<file path="config.mk">
export PLATFORM = asap7
export DESIGN_NAME = fme_interp_stream
export DESIGN_NICKNAME = d
export VERILOG_FILES = /design/src/rtl/fme_pkg.sv /design/src/rtl/fme_filter8.sv /design/src/rtl/fme_interp_stream.sv
export SDC_FILE = /design/constraint.sdc
export NUM_CORES = 2
export LEC_CHECK = 0
export BUFFER_PORTS_ARGS = -buffer_cell BUFx2_ASAP7_75t_R
export CAP_MARGIN = 10
export CORE_MARGIN = 2
export CORE_UTILIZATION = 48
export CORNER = BC
export DETAILED_ROUTE_END_ITERATION = 10
export PLACE_DENSITY = 0.74
export SLEW_MARGIN = 10
export SYNTH_ARGS = -nofsm -noshare
export SYNTH_HDL_FRONTEND = slang
export SYNTH_SLANG_ARGS = --single-unit
</file>
<file path="constraint.sdc">
# times in ps, capacitances in fF
create_clock -name clock -period 1010 [get_ports clock]
set_input_delay 202 -clock clock [delete_from_list [all_inputs] [get_ports clock]]
set_output_delay 202 -clock clock [all_outputs]
set_load 1 [all_outputs]
</file>
<file path="src/rtl/fme_pkg.sv">
// rtl/fme_pkg.sv - shared taps, intermediate widths, rounding constants and FSM state type for the FME interpolator
package fme_pkg;

  localparam int TAPS [8] = '{-1, 4, -11, 40, 40, -11, 4, -1};

  localparam int H_SUM_W = 16;
  localparam int D_SUM_W = 24;

  localparam int RND6  = 32;
  localparam int RND12 = 2048;

  typedef enum logic [1:0] {IDLE, LOAD, DONE} state_t;

endpackage

</file>
<file path="src/rtl/fme_filter8.sv">
// rtl/fme_filter8.sv - combinational 8-tap signed dot product over the half-pel taps, unrounded
module fme_filter8
  import fme_pkg::*;
#(
  parameter int IN_W  = 9,
  parameter int OUT_W = 16
) (
  input  logic [8*IN_W-1:0]       x,
  output logic signed [OUT_W-1:0] sum
);

  logic signed [IN_W-1:0]  xi;
  logic signed [OUT_W-1:0] xe;
  logic signed [OUT_W-1:0] acc;

  // Each tap input is treated as signed; callers zero-extend unsigned pixels.
  always_comb begin
    xi  = '0;
    xe  = '0;
    acc = '0;
    for (int i = 0; i < 8; i++) begin
      xi  = x[i*IN_W +: IN_W];
      xe  = OUT_W'(xi);
      acc = acc + xe * OUT_W'(TAPS[i]);
    end
  end

  assign sum = acc;

endmodule

</file>
<file path="src/rtl/fme_interp_stream.sv">
// rtl/fme_interp_stream.sv - row-streaming HEVC luma half-pel interpolator (h, v; diagonal d when FME_DIAG_EN is defined)
module fme_interp_stream
  import fme_pkg::*;
#(
  parameter int DATA_WIDTH = 8,
  parameter int BLK_W      = 8,
  parameter int BLK_H      = 8
) (
  input  logic                            clock,
  input  logic                            reset,
  input  logic                            enable,
  input  logic [(BLK_W+7)*DATA_WIDTH-1:0] in_row,
  input  logic                            in_valid,
  output logic                            in_ready,
  output logic [BLK_W*DATA_WIDTH-1:0]     out_h,
  output logic [BLK_W*DATA_WIDTH-1:0]     out_v,
  output logic [BLK_W*DATA_WIDTH-1:0]     out_d,
  output logic                            out_valid,
  output logic [$clog2(BLK_H)-1:0]        out_row,
  output logic                            done
);

  localparam int ROW_W = (BLK_W+7)*DATA_WIDTH;
  localparam int OUT_W = BLK_W*DATA_WIDTH;
  localparam int SX_W  = DATA_WIDTH+1;
  localparam int CNT_W = $clog2(BLK_H+8);
  localparam int IDX_W = $clog2(BLK_H);
  localparam logic signed [31:0] MAX_PIX = (32'sd1 <<< DATA_WIDTH) - 32'sd1;
`ifdef FME_DIAG_EN
  localparam int HR_LO = 0;
  localparam int HR_HI = 7;
`else
  localparam int HR_LO = 3;
  localparam int HR_HI = 3;
`endif

  state_t                    state;
  logic [ROW_W-1:0]          hist [7];
  logic [ROW_W-1:0]          nwin [8];
  logic [CNT_W-1:0]          rows_cnt;
  logic                      accept;
  logic                      emit;
  logic [OUT_W-1:0]          h_res;
  logic [OUT_W-1:0]          v_res;
  logic signed [H_SUM_W-1:0] hs [HR_LO:HR_HI][BLK_W];
  logic signed [H_SUM_W-1:0] vs [BLK_W];

  function automatic logic [DATA_WIDTH-1:0] round_clip(input logic signed [31:0] s,
                                                       input int sh,
                                                       input logic signed [31:0] rnd);
    logic signed [31:0] t;
    t = (s + rnd) >>> sh;
    if (t < 0) return '0;
    if (t > MAX_PIX) return '1;
    return t[DATA_WIDTH-1:0];
  endfunction

  assign accept = in_ready && in_valid;
  assign emit   = accept && (rows_cnt >= CNT_W'(7));

  // The 8-row window seen by the filters is the 7 stored rows plus the row being
  // accepted, so a result is registered on the same edge that takes its last row.
  always_comb begin
    for (int i = 0; i < 7; i++) nwin[i] = hist[i];
    nwin[7] = in_row;
  end

  for (genvar r = HR_LO; r <= HR_HI; r++) begin : g_hrow
    for (genvar c = 0; c < BLK_W; c++) begin : g_hcol
      logic [8*SX_W-1:0] x;
      for (genvar t = 0; t < 8; t++) begin : g_tap
        assign x[t*SX_W +: SX_W] = {1'b0, nwin[r][(c+t)*DATA_WIDTH +: DATA_WIDTH]};
      end
      fme_filter8 #(.IN_W(SX_W), .OUT_W(H_SUM_W)) u_filt (.x(x), .sum(hs[r][c]));
    end
  end

  for (genvar c = 0; c < BLK_W; c++) begin : g_vcol
    logic [8*SX_W-1:0] x;
    for (genvar t = 0; t < 8; t++) begin : g_tap
      assign x[t*SX_W +: SX_W] = {1'b0, nwin[t][(c+3)*DATA_WIDTH +: DATA_WIDTH]};
    end
    fme_filter8 #(.IN_W(SX_W), .OUT_W(H_SUM_W)) u_filt (.x(x), .sum(vs[c]));
    assign h_res[c*DATA_WIDTH +: DATA_WIDTH] = round_clip(32'(hs[3][c]), 6, RND6);
    assign v_res[c*DATA_WIDTH +: DATA_WIDTH] = round_clip(32'(vs[c]), 6, RND6);
  end

`ifdef FME_DIAG_EN
  logic [OUT_W-1:0] d_res;

  for (genvar c = 0; c < BLK_W; c++) begin : g_dcol
    logic [8*H_SUM_W-1:0]      x;
    logic signed [D_SUM_W-1:0] ds;
    for (genvar t = 0; t < 8; t++) begin : g_tap
      assign x[t*H_SUM_W +: H_SUM_W] = hs[t][c];
    end
    fme_filter8 #(.IN_W(H_SUM_W), .OUT_W(D_SUM_W)) u_filt (.x(x), .sum(ds));
    assign d_res[c*DATA_WIDTH +: DATA_WIDTH] = round_clip(32'(ds), 12, RND12);
  end

  always_ff @(posedge clock) begin
    if (reset) out_d <= '0;
    else if (emit) out_d <= d_res;
  end
`else
  assign out_d = '0;
`endif

  always_ff @(posedge clock) begin
    if (reset) begin
      state     <= IDLE;
      in_ready  <= 1'b0;
      rows_cnt  <= '0;
      out_valid <= 1'b0;
      out_row   <= '0;
      done      <= 1'b0;
      out_h     <= '0;
      out_v     <= '0;
      for (int i = 0; i < 7; i++) hist[i] <= '0;
    end else begin
      out_valid <= 1'b0;
      done      <= 1'b0;
      case (state)
        IDLE: begin
          if (enable) begin
            state    <= LOAD;
            in_ready <= 1'b1;
            rows_cnt <= '0;
          end
        end
        LOAD: begin
          if (accept) begin
            for (int i = 0; i < 7; i++) hist[i] <= nwin[i+1];
            rows_cnt <= rows_cnt + 1'b1;
            if (emit) begin
              out_valid <= 1'b1;
              out_row   <= IDX_W'(rows_cnt - CNT_W'(7));
              out_h     <= h_res;
              out_v     <= v_res;
            end
            if (rows_cnt == CNT_W'(BLK_H+6)) begin
              state    <= DONE;
              in_ready <= 1'b0;
            end
          end
        end
        DONE: begin
          state <= IDLE;
          done  <= 1'b1;
        end
        default: begin
          state    <= IDLE;
          in_ready <= 1'b0;
        end
      endcase
    end
  end

endmodule
</file>
== Word-level counts from Yosys, hierarchy flattened ==
Memories as Yosys holds them, arrays and structs flattened.
Cells that the tools add are included.

* Register bits: 140
* Input port bits: 124
* RAM bits: 840
* Logic and storage cells: 410
* Memories: 1

{| class="wikitable"
|+ Memories
! memory !! depth !! bits a word !! rd ports !! clocked after memory_dff !! write ports !! RTL line !! RTL
|-
| hist || 7 || 120 || 7 || 0 || 7 || fme_interp_stream.sv:38 || <nowiki>logic [ROW_W-1:0] hist [7];</nowiki>
|}

* Bitwise logic cells: 10
* Multipliers: 44
* Mux-type cells: 138
* Eq/ne operators: 6
* Add/subtract/negate cells: 161
* Magnitude comparators: 33
* Reductions and logical operators: 9

{| class="wikitable"
|+ Operator list
! operator !! count
|-
| $add 16x16->16 || 67
|-
| $mux 120 || 7
|-
| $add 16x11->16 || 32
|-
| $mux 8 || 64
|-
| $neg 8->16 || 31
|-
| $mul 9x5->14 const B || 27
|-
| $add 16x7->17 const B || 16
|-
| $mul 8x3->11 const B || 17
|-
| $gt 11x9->1 const B || 16
|-
| $lt 11x1->1 const B || 16
|-
| $add 16x15->16 || 7
|-
| $add 16x14->16 || 6
|-
| $mux 1 || 59
|-
| $reduce_and 3->1 || 3
|-
| $mux 4 || 2
|-
| $pmux 4 s2 || 1
|-
| $or 1x1->1 || 7
|-
| $mux 2 || 3
|-
| $ne 2x2->1 const B || 3
|-
| $add 4x1->4 const B || 1
|-
| $eq 4x4->1 const B || 1
|-
| $ge 4x3->1 const B || 1
|-
| $pmux 2 s2 || 1
|-
| $reduce_and 4->1 || 1
|-
| 9 further kinds || 12
|}

== Longest topological paths before layout ==
An unclocked memory read counts as a cell.

* Depth after elaboration: 15
* Gate-level depth with buffers: 33

== By module ==
Synthesis repeated with hierarchy kept, for this count alone.

* Cells, all modules: 11804
* Area total of the unflattened synthesis: 1448.421 um^2

{| class="wikitable"
|+ By module, submodules not included
! module !! times used !! cells an instance !! area each (um^2)
|-
| fme_interp_stream || 1 || 3214 || 460.436
|-
| fme_filter8 (g_hrow[3].g_hcol[0].u_filt ...) || 7 || 537 || 61.775
|-
| fme_filter8 (g_vcol[3].u_filt ...) || 5 || 535 || 61.659
|-
| fme_filter8 (g_vcol[1].u_filt ...) || 2 || 540 || 62.067
|-
| fme_filter8 (g_hrow[3].g_hcol[6].u_filt) || 1 || 543 || 62.213
|-
| fme_filter8 (g_vcol[0].u_filt) || 1 || 533 || 60.915
|}

== Least setup slack after synthesis ==
OpenSTA, ideal clock, no wires.

* Path type: reg2reg
* Start point: mem hist[3][40] (netlist name)
* End point: reg out_h[0]
* Arrival: 885.6 ps
* Slack: 111.4 ps
* Period minus slack after synthesis: 898.6 ps
* Path buffers: 1
* Cell stages (with the launch flop): 33
* Cells stage by stage: DFFHQNx1 > BUFx2 > INVx1 > FAx1 > OR3x1 > FAx1 > INVx1 > FAx1 > FAx1 > INVx1 > FAx1 > FAx1 > FAx1 > INVx1 > FAx1 > INVx1 > FAx1 > INVx1 > FAx1 > MAJx2 > AO21x1 > NAND2x1 > FAx1 > AND2x2 > MAJx2 > NAND2x1 > OA211x2 > INVx1 > OR3x1 > AO22x1 > OA21x2 > AND2x2 > OAI22x1

{| class="wikitable"
|+ RTL lines
! what !! RTL line !! RTL
|-
| start: declaration || fme_interp_stream.sv:38 ||
|-
| end signal: assignment || fme_interp_stream.sv:138 || <nowiki>out_h <= h_res;</nowiki>
|-
| end: declaration || fme_interp_stream.sv:15 || <nowiki>output logic [BLK_W*DATA_WIDTH-1:0] out_h,</nowiki>
|}

==> results.env <==
NUMCLOCKSINKS=812
TIMING.FINAL.MAX_SLEW_VIOLATIONS=5
CTS.REPORTEDPATHS.CLKPINSLEW_PS=20
FAILING_CHECKS='slew limit'
CLOCK_TREE.ROOT_CELL='BUFx16f_ASAP7_75t_R'
YS_SEQ_ELEMENTS=812
FMAXACHIEVABLE_MHz=1040
FLOORPLAN.DIE.WIDTH_UM=52.4
CLOCK_LATENCY_PS=84
WORSTHOLDPATHCELLS=1
CRITICAL_PATH_CLASS='flop to flop'
SYNTH.LIB_CELLS_USED.DISTINCT=46
NUMCTSBUFFERS=46
POSTLAYOUTSETUPSLACKWORST_PS=50.8
ROUTED.TOP_LAYER='M7'
SETUP-TNS-FINAL_PS=0
FLOORPLAN.DIE_AREA_UM2=2740
MAXIMUM_CLOCK_PATH_BUFFER_COUNT=3
COMBINATIONALPOWERSHARE=0.194
GRT_START_MAX_NET_PINS=146
START_UTIL=0.484
CTS.REPAIR_TIMING.SETUP_BUFFER_COUNT=0
SYNTH.TOP_CELL.AREA_SHARE=0.211
TIMING.CRITICAL_PATH.ARRIVAL_PS=1022
TIMING.MAX_CAP.VIOLATIONS=0
ASYNCSETRESETFLOPFRACSYNTH=0
RELSLEWSLACK=-0.00475
TOTAL_ROUTED_WIRE_LENGTH_ON_THE_M2_LAYER_MM=8.50
ROUTED_VIA_DENSITY=8.15
CTS_TREE='built'
YOSYSSEQAREASHARE=0.211
CLOCK_PERIOD_MINUS_WORST_SLACK_PS=959
DIE_Y_UM=52.4
DETAIL_ROUTED_NET_LENGTH_PER_STANDARD_CELL_UM=2.93
CRITICAL_PATH.MAX_FANOUT=9
REG2REG_DEPTH=28
SHARE_SEQ_OF_TOTAL_POWER=0.408
POST_ROUTE_CLOCK_PERIOD_UTILIZATION=0.950
DRIVE_GT1_FRAC=0.315
TIMING.CRITICAL_PATH.SLOWEST_CELL_DELAY_PS=88
WIRE_LENGTH_OF_THE_FIRST_GLOBAL_ROUTING_PASS_MM=39.4
FILLERS=10717
DETAIL_ROUTE.FIRST_PASS.ITERATIONS=6
POST-DP-HPWL_MM=21.8
DRT_DRC_VIOLATIONS_LEFT=0
POWER.INTERNAL_uW=2190
CTS.REPAIR.RESIZED=0
HTREEDEPTH=2
GRT_OVERFLOW=0
DR_WL_M4_MM=3.98
POWER_DISSIPATED_BY_SWITCHING_NET_LOADS_uW=802
CRITICAL_PATH.STARTPOINT_TYPE='flop'
WL_MM=26.3
WORST_SETUP_PATH_END_KIND='flop'
TIMING.CRITICAL_PATH.SLOWEST_STAGE_CELL='FAx1_ASAP7_75t_R'
TIMING.CLOCK.SKEW_PS=14.2
POWER_SWITCHING_SHARE=0.268
SETUP_VIOLATION_TOTAL_IN_THE_FINAL_TIMING_REPORT=0
CP_DATA_REQUIRED_TIME_PS=1073
POST_SYNTHESIS_CELL_COUNT=8552
POSTROUTEANTENNANETS=0
YOSYS_WARN_COUNT=1
PLACE.GP.CONGESTION=0.656
SYN_AREA_UM2=1120
SYNTH_TOP_FLOP_CELL='DFFHQNx1_ASAP7_75t_R'
CRIT_PATH_FREQUENT_CELL='FAx1_ASAP7_75t_R'
POWER_PER_CELL_AREA_nW_PER_UM2=2580
SHARE_CLK_OF_TOTAL_POWER=0.397
FLOORPLAN.ROWS=178
GRT_SETUP_UNREPAIRED='false'
GRTUSAGETOTAL=0.114
YS_TOP_CELLS_BY_AREA='DFFHQNx1_ASAP7_75t_R (21%), FAx1_ASAP7_75t_R (21%), XNOR2x2_ASAP7_75t_R (11%)'
CORE_REGION_AREA_UM2=2320
SYN_TO_FINAL_GROWTH_PCT=3.11
PEAKVDDDROP_mV=3.37
SYNTH_AREA_LEADER_CELL='DFFHQNx1_ASAP7_75t_R'
HOLD_PATH_CLASS='flop to flop'
HOLD_VIOL=0
FINAL_NETS=9781
TRANSITION_TIME_AT_THE_PIN_WITH_THE_LEAST_SLEW_MARGIN_PS=322
ROUTE.M3.WL_MM=12.9
CTS_HOLD_BUF=0
PRE_CTS_WS_PS=76.8
GRT_PASS1_VIAS=67374
IO_PINS=322
FINAL_CELL_MIX='INVx1_ASAP7_75t_R (1,679), FAx1_ASAP7_75t_R (1,147), DFFHQNx1_ASAP7_75t_R (812)'
FINAL_COMMON_CELL='INVx1_ASAP7_75t_R'
NUMPORTBUFFERS=257
NUM_ANTENNA_CELLS=0
DETAILEDROUTE.FIRSTITERATIONVIOLATIONS=2051
LEAKAGE_uW=0.834
SYN-MEAN-INSTANCE-AREA_UM2=0.131
ROUTED-VIA-COUNT=73296
OUTCOME='finished with violations'
[metrics by stage]
stage          power [µW]   util  cells  hold slack (ps)  cell area, µm²
3_5_place_dp         1840  0.486   8906             35.3            1130
2_1_floorplan        1800      -   8615             34.0            1130
6_report             2990  0.499   8993             28.9            1160
3_3_place_gp         1840  0.486   8906             35.2            1130
5_1_grt              3060  0.499   8993             31.5            1160
4_1_cts              3000  0.499   8991             31.7            1160
[cell type report]
cell class,count,area (µm²),area share
clock buffer,64,22.5,0.0194
clock inverter,21,5.57,0.00481
inverter,1682,73.6,0.0636
multi-input combinational,5551,776,0.670
sequential,812,237,0.204
tap,446,13.0,0.0112
tie,64,2.80,0.00242
timing repair buffer,353,28.2,0.0243
[cell families (layout without fill, tap and decap cells)]
group | Yosys count | after routing | synth area share
xor gates and xnor gates | 1158 | 1158 | 0.165
and+or+nand+nor | 1314 | 1314 | 0.105
DFF | 812 | 812 | 0.211
buffers and inverters | 2188 | 2120 | 0.0987
other | 1 | 64 | 0.0000389
AOI/OAI and AO/OA | 1631 | 1631 | 0.177
adders and majority gates | 1448 | 1448 | 0.244
[registers in the layout, summed over array words and instances, names as in the netlist]
name / flops
hist: 672
out_h: 64
out_v: 64
rows_cnt: 4
out_row: 3
state: 2
done: 1
in_ready: 1
out_valid: 1
[metal layers]
metal,track usage,vias up
M6,0.000601,12
M4,0.0434,607
M2,0.257,42427
M1,-,24666
M5,0.0215,52
M3,0.232,5532
M7,0.000725,-
[critical path: cells and delay by family (launching register included)]
family / cells / cell delay (ps)
DFF: 1 / 63
and+or+nand+nor: 8 / 199
xor gates and xnor gates: 2 / 60
adders and majority gates: 6 / 345
AOI/OAI and AO/OA: 8 / 158
buffers and inverters: 4 / 107
[power groups by stage]
stage	clock network, µW	logic, µW	registers, µW
final	1190	581	1220
after global routing	1230	607	1220
after CTS	1190	582	1220
after detailed placement	0	581	1260
after global placement	0	576	1260
after floorplan	0	537	1260
[worst paths after layout]
check                   start     endpoint  slack [ps]
hold / removal    hist[6][96]  hist[5][96]          29
hold reg to reg   hist[6][96]  hist[5][96]          29
setup reg to reg  hist[3][52]     out_h[8]          51
setup / recovery  hist[3][52]     out_h[8]          51
[synth_stat cells, drive strengths merged (8+ instances only)]
cell type	n
MAJ	301
INV	1682
OR2	229
OR5	9
AND2	217
AND4	17
OAI22	540
AND3	178
AO21	328
FA	1147
XNOR2	779
AOI22	12
BUF	506
XOR2	379
OR3	139
OA211	72
NOR3	9
OA221	8
AO221	10
NOR2	242
NAND2	242
DFFHQN	812
NAND3	14
AOI21	91
OR4	16
AO22	22
AOI211	11
AO32	217
OA21	213
OA22	32
OAI21	53
Power figures use the tool's default switching activity.
